**src/rtl/axi_lite_master.sv**
```systemverilog
// axi_lite_master: single-outstanding AXI4-Lite initiator.
// Turns one-word read/write commands into AXI-Lite transactions and returns
// each result as a one-cycle response pulse; a per-transaction timeout
// aborts transactions to hung targets.
module axi_lite_master #(
    parameter int C_M_AXI_DATA_WIDTH = 32,
    parameter int C_M_AXI_ADDR_WIDTH = 6,
    parameter int TIMEOUT_CYCLES     = 256
) (
    input  logic                          clk,
    input  logic                          rst_n,
    // command / response interface
    input  logic                          cmd_valid,
    output logic                          cmd_ready,
    input  logic                          cmd_write,
    input  logic [C_M_AXI_ADDR_WIDTH-1:0] cmd_addr,
    input  logic [C_M_AXI_DATA_WIDTH-1:0] cmd_wdata,
    output logic                          rsp_valid,
    output logic [C_M_AXI_DATA_WIDTH-1:0] rsp_rdata,
    output logic [1:0]                    rsp_resp,
    output logic                          rsp_timeout,
    // AXI write address / data / response channels
    output logic [C_M_AXI_ADDR_WIDTH-1:0] awaddr,
    output logic                          awvalid,
    input  logic                          awready,
    output logic [C_M_AXI_DATA_WIDTH-1:0] wdata,
    output logic                          wvalid,
    input  logic                          wready,
    input  logic [1:0]                    bresp,
    input  logic                          bvalid,
    output logic                          bready,
    // AXI read address / data channels
    output logic [C_M_AXI_ADDR_WIDTH-1:0] araddr,
    output logic                          arvalid,
    input  logic                          arready,
    input  logic [C_M_AXI_DATA_WIDTH-1:0] rdata,
    input  logic [1:0]                    rresp,
    input  logic                          rvalid,
    output logic                          rready
);

    localparam int CW = ($clog2(TIMEOUT_CYCLES + 1) > 8) ? $clog2(TIMEOUT_CYCLES + 1) : 8;

    typedef enum logic [2:0] {IDLE, WR_REQ, WR_RESP, RD_REQ, RD_RESP} state_t;

    state_t                        r_state,       w_state;
    logic [CW-1:0]                 r_cnt,         w_cnt;
    logic                          r_aw_done,     w_aw_done;
    logic                          r_w_done,      w_w_done;
    logic                          r_cmd_ready,   w_cmd_ready;
    logic [C_M_AXI_ADDR_WIDTH-1:0] r_awaddr,      w_awaddr;
    logic                          r_awvalid,     w_awvalid;
    logic [C_M_AXI_DATA_WIDTH-1:0] r_wdata,       w_wdata;
    logic                          r_wvalid,      w_wvalid;
    logic                          r_bready,      w_bready;
    logic [C_M_AXI_ADDR_WIDTH-1:0] r_araddr,      w_araddr;
    logic                          r_arvalid,     w_arvalid;
    logic                          r_rready,      w_rready;
    logic                          r_rsp_valid,   w_rsp_valid;
    logic [C_M_AXI_DATA_WIDTH-1:0] r_rsp_rdata,   w_rsp_rdata;
    logic [1:0]                    r_rsp_resp,    w_rsp_resp;
    logic                          r_rsp_timeout, w_rsp_timeout;

    logic w_expire;
    logic w_abort;
    logic w_aw_hs;
    logic w_w_hs;

    // Expiry is evaluated against the count before this edge's increment.
    assign w_expire = (TIMEOUT_CYCLES != 0) && (r_cnt == CW'(TIMEOUT_CYCLES));
    assign w_aw_hs  = r_awvalid & awready;
    assign w_w_hs   = r_wvalid & wready;

    // Next-state and next-output logic; B/R handshakes take priority over expiry.
    always_comb begin
        w_state       = r_state;
        w_cnt         = r_cnt + CW'(1);
        w_aw_done     = r_aw_done;
        w_w_done      = r_w_done;
        w_cmd_ready   = r_cmd_ready;
        w_awaddr      = r_awaddr;
        w_awvalid     = r_awvalid;
        w_wdata       = r_wdata;
        w_wvalid      = r_wvalid;
        w_bready      = r_bready;
        w_araddr      = r_araddr;
        w_arvalid     = r_arvalid;
        w_rready      = r_rready;
        w_rsp_valid   = 1'b0;
        w_rsp_rdata   = r_rsp_rdata;
        w_rsp_resp    = r_rsp_resp;
        w_rsp_timeout = r_rsp_timeout;
        w_abort       = 1'b0;

        case (r_state)
            IDLE: begin
                w_cnt       = '0;
                w_cmd_ready = 1'b1;
                if (cmd_valid && r_cmd_ready) begin
                    w_cmd_ready = 1'b0;
                    if (cmd_write) begin
                        w_state   = WR_REQ;
                        w_awaddr  = cmd_addr;
                        w_wdata   = cmd_wdata;
                        w_awvalid = 1'b1;
                        w_wvalid  = 1'b1;
                        w_aw_done = 1'b0;
                        w_w_done  = 1'b0;
                    end else begin
                        w_state   = RD_REQ;
                        w_araddr  = cmd_addr;
                        w_arvalid = 1'b1;
                    end
                end
            end
            WR_REQ: begin
                if (w_expire) begin
                    w_abort = 1'b1;
                end else begin
                    if (w_aw_hs) begin
                        w_awvalid = 1'b0;
                        w_aw_done = 1'b1;
                    end
                    if (w_w_hs) begin
                        w_wvalid = 1'b0;
                        w_w_done = 1'b1;
                    end
                    if ((r_aw_done || w_aw_hs) && (r_w_done || w_w_hs)) begin
                        w_state  = WR_RESP;
                        w_bready = 1'b1;
                    end
                end
            end
            WR_RESP: begin
                if (r_bready && bvalid) begin
                    w_state       = IDLE;
                    w_bready      = 1'b0;
                    w_cmd_ready   = 1'b1;
                    w_rsp_valid   = 1'b1;
                    w_rsp_resp    = bresp;
                    w_rsp_rdata   = '0;
                    w_rsp_timeout = 1'b0;
                end else if (w_expire) begin
                    w_abort = 1'b1;
                end
            end
            RD_REQ: begin
                if (w_expire) begin
                    w_abort = 1'b1;
                end else if (r_arvalid && arready) begin
                    w_state   = RD_RESP;
                    w_arvalid = 1'b0;
                    w_rready  = 1'b1;
                end
            end
            RD_RESP: begin
                if (r_rready && rvalid) begin
                    w_state       = IDLE;
                    w_rready      = 1'b0;
                    w_cmd_ready   = 1'b1;
                    w_rsp_valid   = 1'b1;
                    w_rsp_resp    = rresp;
                    w_rsp_rdata   = rdata;
                    w_rsp_timeout = 1'b0;
                end else if (w_expire) begin
                    w_abort = 1'b1;
                end
            end
            default: begin
                w_state = IDLE;
            end
        endcase

        // Hung-target recovery: drop every handshake output and report a timeout.
        if (w_abort) begin
            w_state       = IDLE;
            w_awvalid     = 1'b0;
            w_wvalid      = 1'b0;
            w_bready      = 1'b0;
            w_arvalid     = 1'b0;
            w_rready      = 1'b0;
            w_cmd_ready   = 1'b1;
            w_rsp_valid   = 1'b1;
            w_rsp_resp    = 2'b10;
            w_rsp_rdata   = '0;
            w_rsp_timeout = 1'b1;
        end
    end

    // State and registered-output update with asynchronous clear.
    always_ff @(posedge clk or negedge rst_n) begin
        if (!rst_n) begin
            r_state       <= IDLE;
            r_cnt         <= '0;
            r_aw_done     <= 1'b0;
            r_w_done      <= 1'b0;
            r_cmd_ready   <= 1'b0;
            r_awaddr      <= '0;
            r_awvalid     <= 1'b0;
            r_wdata       <= '0;
            r_wvalid      <= 1'b0;
            r_bready      <= 1'b0;
            r_araddr      <= '0;
            r_arvalid     <= 1'b0;
            r_rready      <= 1'b0;
            r_rsp_valid   <= 1'b0;
            r_rsp_rdata   <= '0;
            r_rsp_resp    <= '0;
            r_rsp_timeout <= 1'b0;
        end else begin
            r_state       <= w_state;
            r_cnt         <= w_cnt;
            r_aw_done     <= w_aw_done;
            r_w_done      <= w_w_done;
            r_cmd_ready   <= w_cmd_ready;
            r_awaddr      <= w_awaddr;
            r_awvalid     <= w_awvalid;
            r_wdata       <= w_wdata;
            r_wvalid      <= w_wvalid;
            r_bready      <= w_bready;
            r_araddr      <= w_araddr;
            r_arvalid     <= w_arvalid;
            r_rready      <= w_rready;
            r_rsp_valid   <= w_rsp_valid;
            r_rsp_rdata   <= w_rsp_rdata;
            r_rsp_resp    <= w_rsp_resp;
            r_rsp_timeout <= w_rsp_timeout;
        end
    end

    assign cmd_ready   = r_cmd_ready;
    assign awaddr      = r_awaddr;
    assign awvalid     = r_awvalid;
    assign wdata       = r_wdata;
    assign wvalid      = r_wvalid;
    assign bready      = r_bready;
    assign araddr      = r_araddr;
    assign arvalid     = r_arvalid;
    assign rready      = r_rready;
    assign rsp_valid   = r_rsp_valid;
    assign rsp_rdata   = r_rsp_rdata;
    assign rsp_resp    = r_rsp_resp;
    assign rsp_timeout = r_rsp_timeout;

endmodule
```
**config.mk**
```make
export PLATFORM = ihp-sg13g2
export DESIGN_NAME = axi_lite_master
export DESIGN_NICKNAME = d
export VERILOG_FILES = /design/src/rtl/axi_lite_master.sv
export SDC_FILE = /design/constraint.sdc
export NUM_CORES = 1
export LEC_CHECK = 0
export BUFFER_PORTS_ARGS = -buffer_cell sg13g2_buf_2
export CORE_MARGIN = 20
export CORE_UTILIZATION = 55
export CTS_BUF_LIST = sg13g2_buf_8
export DETAILED_ROUTE_END_ITERATION = 8
export GPL_TIMING_DRIVEN = 0
export PLACE_DENSITY = 0.93
export SLEW_MARGIN = 10
export SYNTH_ARGS = -nofsm -noshare
export SYNTH_HDL_FRONTEND = slang
export SYNTH_SLANG_ARGS = --single-unit
```
**constraint.sdc**
```tcl
create_clock -name clk -period 1.97 [get_ports clk]
set_input_delay 0.197 -clock clk [delete_from_list [all_inputs] [get_ports clk]]
set_output_delay 0.197 -clock clk [all_outputs]
set_load 0.03 [all_outputs]
```
==> results of run 1 <==
-- cell usage after synthesis, drive strengths merged, types with 3 or more instances --
cell type / n
inv: 39
and3: 3
or2: 3
buf: 17
a21o: 5
nand2: 16
o21ai: 7
xnor2: 3
nor2b: 5
a22oi: 38
nor3: 8
mux2: 45
nand3: 7
nor2: 15
dfrbpq: 100
xor2: 5
a21oi: 13
-- metrics by stage --
stage               worst slack (ns)  hold slack [ns]
floorplan                      0.872            0.263
global route                  0.0563            0.129
detailed placement             0.107            0.281
finish                         0.193            0.161
CTS                           0.0812            0.140
global placement               0.360            0.274
-- cells by family after synthesis --
group | Yosys count | share of synthesized area
DFF | 100 | 0.653
AOI/OAI and AO/OA | 64 | 0.0902
and+or+nand+nor | 64 | 0.0778
buffers and inverters | 56 | 0.0549
muxes | 45 | 0.109
xor gates and xnor gates | 8 | 0.0155
-- state kept, by name (all words and copies together), names as in the netlist --
register,flops
awvalid,1
r_cnt,9
rsp_timeout,1
wvalid,1
r_state,3
wdata,32
r_w_done,1
rsp_resp,2
araddr,6
cmd_ready,1
awaddr,6
rsp_valid,1
rready,1
arvalid,1
r_aw_done,1
rsp_rdata,32
bready,1
-- cell usage in the layout, fill, tap and decap left out, drive strengths merged, types with 2 or more instances in the layout --
cell | synthesis | final
o21ai | 7 | 7
a21o | 5 | 5
or2 | 3 | 3
and3 | 3 | 3
a22oi | 38 | 38
nor2b | 5 | 5
nand4 | 2 | 2
buf | 17 | 236
xor2 | 5 | 5
nor3 | 8 | 8
xnor2 | 3 | 3
nor2 | 15 | 15
mux2 | 45 | 45
inv | 39 | 51
nand2 | 16 | 16
a21oi | 13 | 13
nand3 | 7 | 7
dfrbpq | 100 | 100
-- layout make-up --
cell class	instances	area [sq um]	share of cell area
Clock buffer	17	401	0.0411
Multi-Input combinational cell	181	2200	0.225
Clock inverter	12	65.3	0.00670
Buffer	17	200	0.0205
Timing Repair Buffer	202	1770	0.182
Inverter	39	212	0.0218
Sequential cell	100	4900	0.503
-- metal layers --
| metal | part of all wire | up-vias | global-route usage |
|---|---|---|---|
| Metal2 | 0.58 | 1609 | 0.261 |
| Metal3 | 0.38 | 119 | 0.131 |
| Metal1 | - | 1691 | - |
| Metal5 | 0.0021 | - | 0 |
| Metal4 | 0.047 | 4 | 0.00453 |
-- worst max-delay path, delay by kind of cell (launching register included) --
family	cells	cell delay, ns
DFF	1	0.20
buffers and inverters	7	0.90
AOI/OAI and AO/OA	3	0.48
and+or+nand+nor	1	0.09
-- final timing paths --
check | from | to | slack [ns]
hold / removal | cmd_wdata[14] | wdata[14] | 0.16
hold reg to reg | rsp_resp[1] | rsp_resp[1] | 0.29
min in group asynchronous | rst_n | r_cnt[1] | 0.44
setup / recovery | r_state[1] | rsp_rdata[19] | 0.19
max in group asynchronous | rst_n | rsp_rdata[4] | 1.01
setup reg to reg | r_state[1] | rsp_rdata[19] | 0.19
-- power breakdown --
group / total (uW) / internal (uW) / switching (uW)
clock network: 1130 / 647 / 486
registers: 4180 / 3880 / 306
logic: 2370 / 956 / 1410
==> run summary, run 1 <==
The share of the synthesized area in the top cell type is 0.653. The global-route wire length before repair is 25.3 mm. The H-tree was split into 4 levels.

At the end of the flow the core is filled with cells to 0.737. The floorplan die area is 0.0246 sq mm. The clock tree root buffer cell is buf_8. The half-perimeter wire length of the detailed placement result came out at 14.2 mm. The number of distinct standard cells referenced by the synthesized netlist came out at 30.

The checks that failed: fanout limit. The post-synthesis sequential element count is 100. Dividing the final minimum period by the clock period gives 0.902.

The later pin in the worst-skew pair is clocked with a latency of 0.23 ns. The largest fanout of any net on the critical path is 8. The final number of max-transition violations is 0. The number of sinks driven by the clock tree is 100. The well tap count came out at 0.

The number of top-level pins is 169. The leakage power came out at 0.291 uW. Dividing the detail-routed via count by the number of cells gives 6.03. The repair_antennas step left the layout with diodes totalling 0. The global route total overflow came out at 0. The number of buffers inserted by port buffering came out at 168.

From left edge to right edge, the die measures 157 um. The number of nets in the final layout came out at 641. The area of the mapped netlist came out at 0.00751 sq mm. In this run, CTS created clock tree buffers numbering 17. The area growth from synthesis to final layout came out at 29.8%. The sum of routed wire length over all layers is 17.4 mm. After clock tree synthesis, the clock-pin slew on the worst setup and hold paths is 0.03 ns. The maximum root-to-sink buffer count came out at 2. The number of cells produced by synthesis came out at 337. Setup repair after global routing left no endpoint under its margin.

The routability congestion estimate came out at 0.591. The initial utilization of the core area, before any placement, comes to 0.567. VDD sags by at most 0.00740 V. The post-route non-filler standard cell count is 568. The Metal3 wire length is 6.54 mm. The cell taking the most area after synthesis is dfrbpq_1.

Of the cells placed in the final design, the portion with a size suffix greater than 1 is 0.359. The net count after synthesis is 420. The first detailed-routing pass ran for 4 iterations.

Dividing the detail-routed wire length by the instance count gives 30.6 um. The number of max-fanout violations in the final report came out at 1. The total global-route track usage came out at 0.0950. The setup fix buffers added after clock tree synthesis is 0. The initialized floorplan defines 30 standard-cell rows. The placement-stage cell area came out at 0.00928 sq mm. The largest net degree at the start of global routing came out at 17. On the final layout, the worst clock skew is 0.00394 ns. The largest stage delay on the critical path is 0.24 ns.

The number of global-route vias before repair is 3495. The remaining number of nets flagged by the antenna check after routing is 0. The number of hold violations in the final report is 0. Counting instances, the worst hold path has a depth of 2. The length of routed wiring on Metal2 came out at 10.0 mm.

The tightest slew margin relative to the limit came out at 0.845. The number of buffers inserted for hold repair after clock tree synthesis is 0. The chip height came out at 157 um. Post-CTS repair changed the size of 0 cells. The number of antenna violations at the first check in global routing came to 0.

By area the synthesized netlist is led by dfrbpq_1 (65%), mux2_1 (11%), a22oi_1 (5.5%). The run finished, with violations left. The TritonCTS clock tree is done. STA puts the critical path data arrival time at 1.89 ns. STA classifies the critical path startpoint as a register.

Among all flip-flop cells after synthesis, the most frequent one is dfrbpq_1. The mean area per synthesized cell is 22.3 sq um. The detailed-route DRC error count is 0.

The total power is 7690 uW. The first routing iteration left 167 violations. The worst-case reg-to-reg path depth is 11. Across the run, the number of max-cap violations was 0. The filler cells instantiated in the layout total 559. At the pin with the least slew margin, the transition time is 0.389 ns. Once placement completed, the tool counted placed cells totaling 539. The required time at the worst-slack endpoint is 2.08 ns. The core area is 0.0132 sq mm. The aggregate negative setup slack came out at 0 ns. Walking the worst path, the cells encountered are buf_8, buf_1, o21ai_1, nor2b_1, a221oi_1, buf_4, buf_2, buf_8, buf_1, a22oi_1, inv_1. The total via count after detailed routing is 3423.

The amount of wire on Metal4 after detailed routing is 811 um. The share of the yosys chip area belonging to registers is 0.653. STA classifies the critical path endpoint as a register. The min-delay analysis places its worst path in the category input port to register. The area of all placed cells without fillers is 0.00975 sq mm.

The total of warnings raised by yosys came out at 1. Setup violations remaining at the end of the flow were counted as 0. The cell area power density came out at 789 mW/mm^2. Timing would allow up to 563 MHz. The time the final worst path needs with I/O delays and setup is 1.78 ns. The critical path's slowest cell is a221oi_1.

The startpoint-to-endpoint class of the critical path is register to register.
Note: power is estimated with default switching activity, not from simulation.
==> run 2, diff against run 1 <==
- BUFFER_PORTS_ARGS: -buffer_cell sg13g2_buf_2 -> default
- CORE_UTILIZATION: 55 -> 66
- DONT_BUFFER_PORTS: default -> 1
- PLACE_DENSITY: 0.93 -> 0.91
==> run summary, run 2 (synthesis results as in run 1) <==
The number of filler instances in the final layout came to 410 (-27%). The clock tree root buffer cell is buf_8. The effective utilization at floorplan is 0.693 (+0.126). The placement-stage cell area came out at 0.00760 sq mm (-18%). The required time at the worst-slack endpoint came out at 2.08 ns (about the same). The reported max-cap violation count is 0 (unchanged). The time the final worst path needs with I/O delays and setup came out at 1.80 ns (+0.0275 ns). The final number of max-transition violations is 0 (unchanged).

The antenna diode instance count is 0 (unchanged). Setup repair after global routing left no endpoint under its margin. The total via count after detailed routing came out at 2644 (-23%).

The global route total overflow is 0 (unchanged). The row count is 27 (-10%). Leaving out fill and tap cells, the most frequent cell in the layout is dfrbpq_1.

The setup fix buffers added after clock tree synthesis came out at 0 (unchanged). The count of H-tree levels built during CTS is 4 (unchanged). The number of nets in the final layout came out at 455 (-29%). STA classifies the critical path startpoint as a register. In the layout the commonest cells are dfrbpq_1 (100), inv_1 (51), mux2_1 (45). The chip height came out at 147 um (-6.5%). The number of buffers inserted during clock tree synthesis is 17 (unchanged).

Routed signal wires occupy layers up through Metal5. The run finished, with violations left. The share of the clock period used by the worst path came out at 0.916 (+0.0140).

The number of vias per cell after detailed routing is 6.92 (+15%). STA classifies the critical path endpoint as a register. The well tap count came to 0 (unchanged). The number of global-route vias before repair came out at 2660 (-24%). The tightest slew margin relative to the limit came out at 0.898 (+0.0526). The number of buffers and inverters on the critical path came out at 7 (unchanged). The half-perimeter wire length of the detailed placement result is 11.2 mm (-21%). The post-route non-filler standard cell count was 382 (-33%). The core area is 0.0108 sq mm (-18%). The aggregate negative setup slack came to 0 ns (unchanged). The final hold slack is 0.0505 ns (-0.110 ns).

The mean routed wirelength per cell is 37.9 um (+24%). The number of antenna violations at the first check in global routing came out at 0 (unchanged). The number of buffers inserted by port buffering is 0 (-100%). The maximum root-to-sink buffer count is 2 (unchanged). The number of max-fanout violations in the final report came out at 1 (unchanged). The Metal3 wire length was 6.28 mm (-4.0%). The number of placed cells counting well taps is 350 (-35%). The die width came out at 147 um (-6.5%). The fraction of layout cells with a size suffix above 1 came out at 0.0969 (-0.262). The largest stage delay on the critical path is 0.21 ns (-0.03 ns).

The floorplan die area came out at 0.0215 sq mm (-13%). The path class of the tightest hold or removal check is input port to register. The global-route wire length before repair came out at 20.9 mm (-18%). The leakage power came out at 0.229 uW (-21%). The amount of wire on Metal4 after detailed routing came to 323 um (-60%). The upper clock frequency limit came to 554 MHz (-1.5%). The total global-route track usage came to 0.0898 (-0.00516). The number of hold violations in the final report is 0 (unchanged).

The critical path in this run is classified as register to register. The count of final setup violators is 0 (unchanged). The arrival time of data at the critical path endpoint is 1.91 ns (+0.02 ns). The area of all placed cells without fillers is 0.00810 sq mm (-17%). The length of routed wiring on Metal2 is 7.84 mm (-22%).

The number of top-level pins is 169 (unchanged). The signal on the critical path passes through buf_4, buf_1, o21ai_1, nor2b_1, a221oi_1, buf_4, buf_2, buf_8, buf_1, a22oi_1, inv_1. The count of routing violations after the opening detailed-route iteration is 183 (+9.6%).

The sum of routed wire length over all layers was 14.5 mm (-17%). The detailed-route DRC error count is 0 (unchanged). The area growth from synthesis to final layout is 7.88%. The remaining number of nets flagged by the antenna check after routing was 0 (unchanged). The transition time at the pin with the least slew margin came out at 0.257 ns (-0.132 ns). The largest fanout of any net on the critical path came out at 8 (unchanged). The cell type group with the largest total delay on the critical path is buffers and inverters. The register-to-register setup slack came out at 0.17 ns (-0.03 ns). The total power was 7090 uW (-7.8%). The cell area power density came out at 876 mW/mm^2 (+11%).

The number of sinks driven by the clock tree is 100 (unchanged). The first-pass iteration count of the detailed router came out at 4 (unchanged). The largest net degree at the start of global routing is 101 (+84). The checks that failed: fanout limit. The routability congestion estimate is 0.620 (+4.8%). The clock-pin slew on the worst setup and hold paths is 0.03 ns (about the same).

The worst voltage drop across the vdd grid was 0.00605 V (-18%). TritonCTS built the clock tree. The setup clock skew after layout is 0.00484 ns (+0.000899 ns). The number of buffers inserted for hold repair after clock tree synthesis came out at 0 (unchanged). The source-to-sink clock delay at the later pin of the worst-skew pair is 0.23 ns (about the same). The slowest stage of the critical path is the dfrbpq_1 cell.
==> run 2: cell types whose count changed in the layout (fill, tap and decap cells not counted) <==
cell,delta
nor3_2,+1
nor3_1,-1
buf_2,-168
buf_1,-18
==> run 2: repair_timing <==
action,in CTS,in global routing
resized for setup,0,2
endpoints found under the setup margin,0,15
endpoints found under the hold margin,0,0
==> run 2: metal layers <==
layer | up-vias | global-route usage
Metal1 | 1330 | -
Metal2 | 1254 | 0.234
Metal3 | 58 | 0.137
Metal4 | 2 | 0.000645
Metal5 | - | 0
==> run 2: cell type report <==
type | count | area, sq um | area share
buffer | 17 | 200 | 0.0246
clock buffer | 17 | 401 | 0.0495
clock inverter | 12 | 65.3 | 0.00807
inverter | 39 | 212 | 0.0262
multi-input combinational | 181 | 2200 | 0.272
sequential | 100 | 4900 | 0.605
timing repair buffer | 16 | 118 | 0.0146
==> run 2: path summary, 6_finish.rpt <==
check | startpoint | end | depth (start not counted)
max | r_state[2] | rsp_rdata[22] | 11
min | cmd_write | r_w_done | 1
min in group asynchronous | rst_n | rsp_rdata[28] | 0
max reg2reg | r_state[2] | rsp_rdata[22] | 11
max in group asynchronous | rst_n | r_cnt[5] | 0
min reg2reg | r_w_done | r_w_done | 2
==> run 2: through the flow <==
| step | setup WS, ns | util |
|---|---|---|
| after global routing | 0.0405 | 0.748 |
| after global placement | 0.564 | 0.693 |
| final | 0.166 | 0.748 |
| after floorplan | 0.872 | - |
| after detailed placement | 0.113 | 0.702 |
| after CTS | 0.0910 | 0.745 |
==> run 2: report_power, final <==
group,internal [uW],switching (uW)
sequential,3890,1110
combinational,528,420
clock,647,493
total,5060,2030
==> run 3, diff against run 2 <==
- PLACE_DENSITY: 0.91 -> 0.95
==> run summary, run 3 (synthesis results as in run 1) <==
The run finished, with violations left. The final reports fail on fanout limit. The share of the clock period used by the worst path is 0.921 (+0.00515). The global route total overflow came out at 0 (unchanged). The maximum root-to-sink buffer count is 2 (unchanged). The class of the tightest hold or removal check is input port to register. The setup fix buffers added after clock tree synthesis came out at 0 (unchanged). The setup clock skew after layout came out at 0.00325 ns (-0.00159 ns). The arrival time of data at the critical path endpoint came out at 1.92 ns (about the same).

The source-to-sink clock delay at the later pin of the worst-skew pair came to 0.23 ns (about the same). The number of sinks driven by the clock tree came out at 100 (unchanged). The count of H-tree levels built during CTS is 4 (unchanged). The die width is 147 um (unchanged).

The tightest slew margin relative to the limit is 0.850 (-0.0480). The number of hold violations in the final report came out at 0 (unchanged). The register-to-register setup slack came out at 0.16 ns (about the same). The final number of max-transition violations came out at 0 (unchanged).

The total via count after detailed routing came out at 2794 (+5.7%). The number of nets in the final layout is 455 (unchanged). The row count came out at 27 (unchanged). The setup path with the least slack is of type register to register.

The upper clock frequency limit is 551 MHz (-0.56%). The remaining number of nets flagged by the antenna check after routing is 0 (unchanged). The worst setup path is captured at a register. The TritonCTS clock tree is done. The largest fanout of any net on the critical path is 8 (unchanged). The end point of the worst hold path is r_aw_done. The floorplan die area is 0.0215 sq mm (unchanged). The number of instances resized during post-cts repair was 0 (unchanged). The clock tree root buffer cell is buf_8. The largest net degree at the start of global routing is 101 (unchanged). The time the final worst path needs with I/O delays and setup is 1.81 ns (+0.0101 ns). The chip height is 147 um (unchanged). The number of filler instances in the final layout came to 431 (+5.1%). The well tap count came to 0 (unchanged). The number of buffers inserted during clock tree synthesis came out at 17 (unchanged).

The number of max-fanout violations in the final report is 1 (unchanged). The count of routing violations after the opening detailed-route iteration is 268 (+46%). The worst voltage drop across the vdd grid is 0.00845 V (+39%). The number of placed cells counting well taps is 353 (+0.86%).

The area of all placed cells without fillers came out at 0.00809 sq mm (about the same). The post-route non-filler standard cell count was 382 (unchanged). The first-pass iteration count of the detailed router is 4 (unchanged).

The core area is 0.0108 sq mm (unchanged). The largest stage delay on the critical path came out at 0.25 ns (+0.04 ns). The type of origin of the critical path is a register. The number of buffers inserted for hold repair after clock tree synthesis came to 0 (unchanged). The signal on the critical path passes through buf_8, buf_1, o21ai_1, nor2b_1, a221oi_1, buf_4, buf_2, buf_8, buf_1, a22oi_1, inv_1.

In this run the critical register-to-register path is captured at rsp_rdata[29]. The count of final setup violators is 0 (unchanged). The cell area power density is 881 mW/mm^2 (+0.58%). The sum of routed wire length over all layers is 15.3 mm (+6.1%). The worst-case reg-to-reg path depth was 11 (unchanged). The antenna diode instance count came out at 0 (unchanged).

The clock-pin slew on the worst setup and hold paths came to 0.03 ns (about the same). The number of global-route vias before repair came to 2766 (+4.0%). The area occupied by registers is 0.00490 sq mm (unchanged). The number of buffers inserted by port buffering came to 0 (unchanged). The placement-stage cell area is 0.00762 sq mm (+0.29%). In this run the critical register-to-register path is launched from r_state[1].

Setup repair after global routing left no endpoint under its margin. The worst hold path cell count came to 1 (unchanged). The library cell used most frequently in the layout, excluding fill and tap cells, is dfrbpq_1. The effective utilization at floorplan is 0.693 (unchanged). The routability congestion estimate is 0.586 (-5.4%). The aggregate negative setup slack is 0 ns (unchanged). The half-perimeter wire length of the detailed placement result is 12.2 mm (+9.0%). The required time at the worst-slack endpoint is 2.07 ns (about the same). The number of top-level pins came out at 169 (unchanged). The area of the multi-input gates came out at 0.00220 sq mm (-0.33%).

The total global-route track usage came out at 0.0966 (+0.00675). The critical path's slowest cell is a221oi_1. The number of antenna violations at the first check in global routing came out at 0 (unchanged). The transition time at the pin with the least slew margin came out at 0.377 ns (+0.120 ns). The worst hold path begins at cmd_write. The fraction of layout cells with a size suffix above 1 came out at 0.0942 (-0.00262). Tracing the worst setup path back leads to its startpoint at r_state[1]. The detailed-route DRC error count is 0 (unchanged). The area growth from synthesis to final layout is 7.78% (about the same).

In the layout the commonest cells are dfrbpq_1 (100), inv_1 (51), mux2_1 (45). The leakage power came to 0.226 uW (-1.4%). The number of vias per cell after detailed routing was 7.31 (+5.7%). The reported max-cap violation count came to 0 (unchanged). The global-route wire length before repair came out at 22.5 mm (+7.7%).

The mean routed wirelength per cell is 40.2 um (+6.1%).
[run 3: cell count changes in the layout (fill, tap and decap cells not counted)]
cell,before,now
nor3_1,4,5
nor3_2,4,3
[run 3: cell type report]
class                   instances  area share
clock buffers                  17      0.0496
inverters                      39      0.0262
clock inverters                12     0.00807
repair buffers                 16      0.0146
flip-flops and latches        100       0.606
plain buffers                  17      0.0247
multi-input cells             181       0.271
[run 3: worst max-delay path: cells and delay by family, from the launching register on]
family	cells	cell delay [ns]
AOI/OAI and AO/OA	3	0.50
buffers and inverters	7	0.89
DFF	1	0.20
and+or+nand+nor	1	0.11
[run 3: report_power, final]
part	internal, uW	total, uW	switching (uW)
Combinational	528	971	442
Sequential	3890	5020	1140
Clock	647	1130	482
Total	5060	7120	2060
[run 3: worst max path at each step]
| stage | to |
|---|---|
| 4_1_cts | rsp_rdata[29] |
| 3_5_place_dp | rsp_rdata[29] |
| 2_1_floorplan | rsp_rdata[15] |
| 5_1_grt | rsp_rdata[29] |
| 6_report | rsp_rdata[29] |
| 3_3_place_gp | rsp_rdata[19] |
[run 3: stage by stage]
step	power (uW)	setup WS (ns)	hold WS [ns]	utilization
6_report	7120	0.155	0.0508	0.747
5_1_grt	7380	0.00760	0.0355	0.747
4_1_cts	7160	0.0662	0.0437	0.747
3_5_place_dp	6020	0.111	0.280	0.704
3_3_place_gp	5900	0.505	0.273	0.693
2_1_floorplan	5600	0.872	0.263	-
[run 3: layer usage]
layer	GRT usage	part of all wire	routed length, um	vias up
Metal1	-	-	-	1323
Metal2	0.277	0.57	8760	1341
Metal3	0.126	0.38	5800	130
Metal4	0.00172	0.051	783	0
Metal5	0	0	0	-
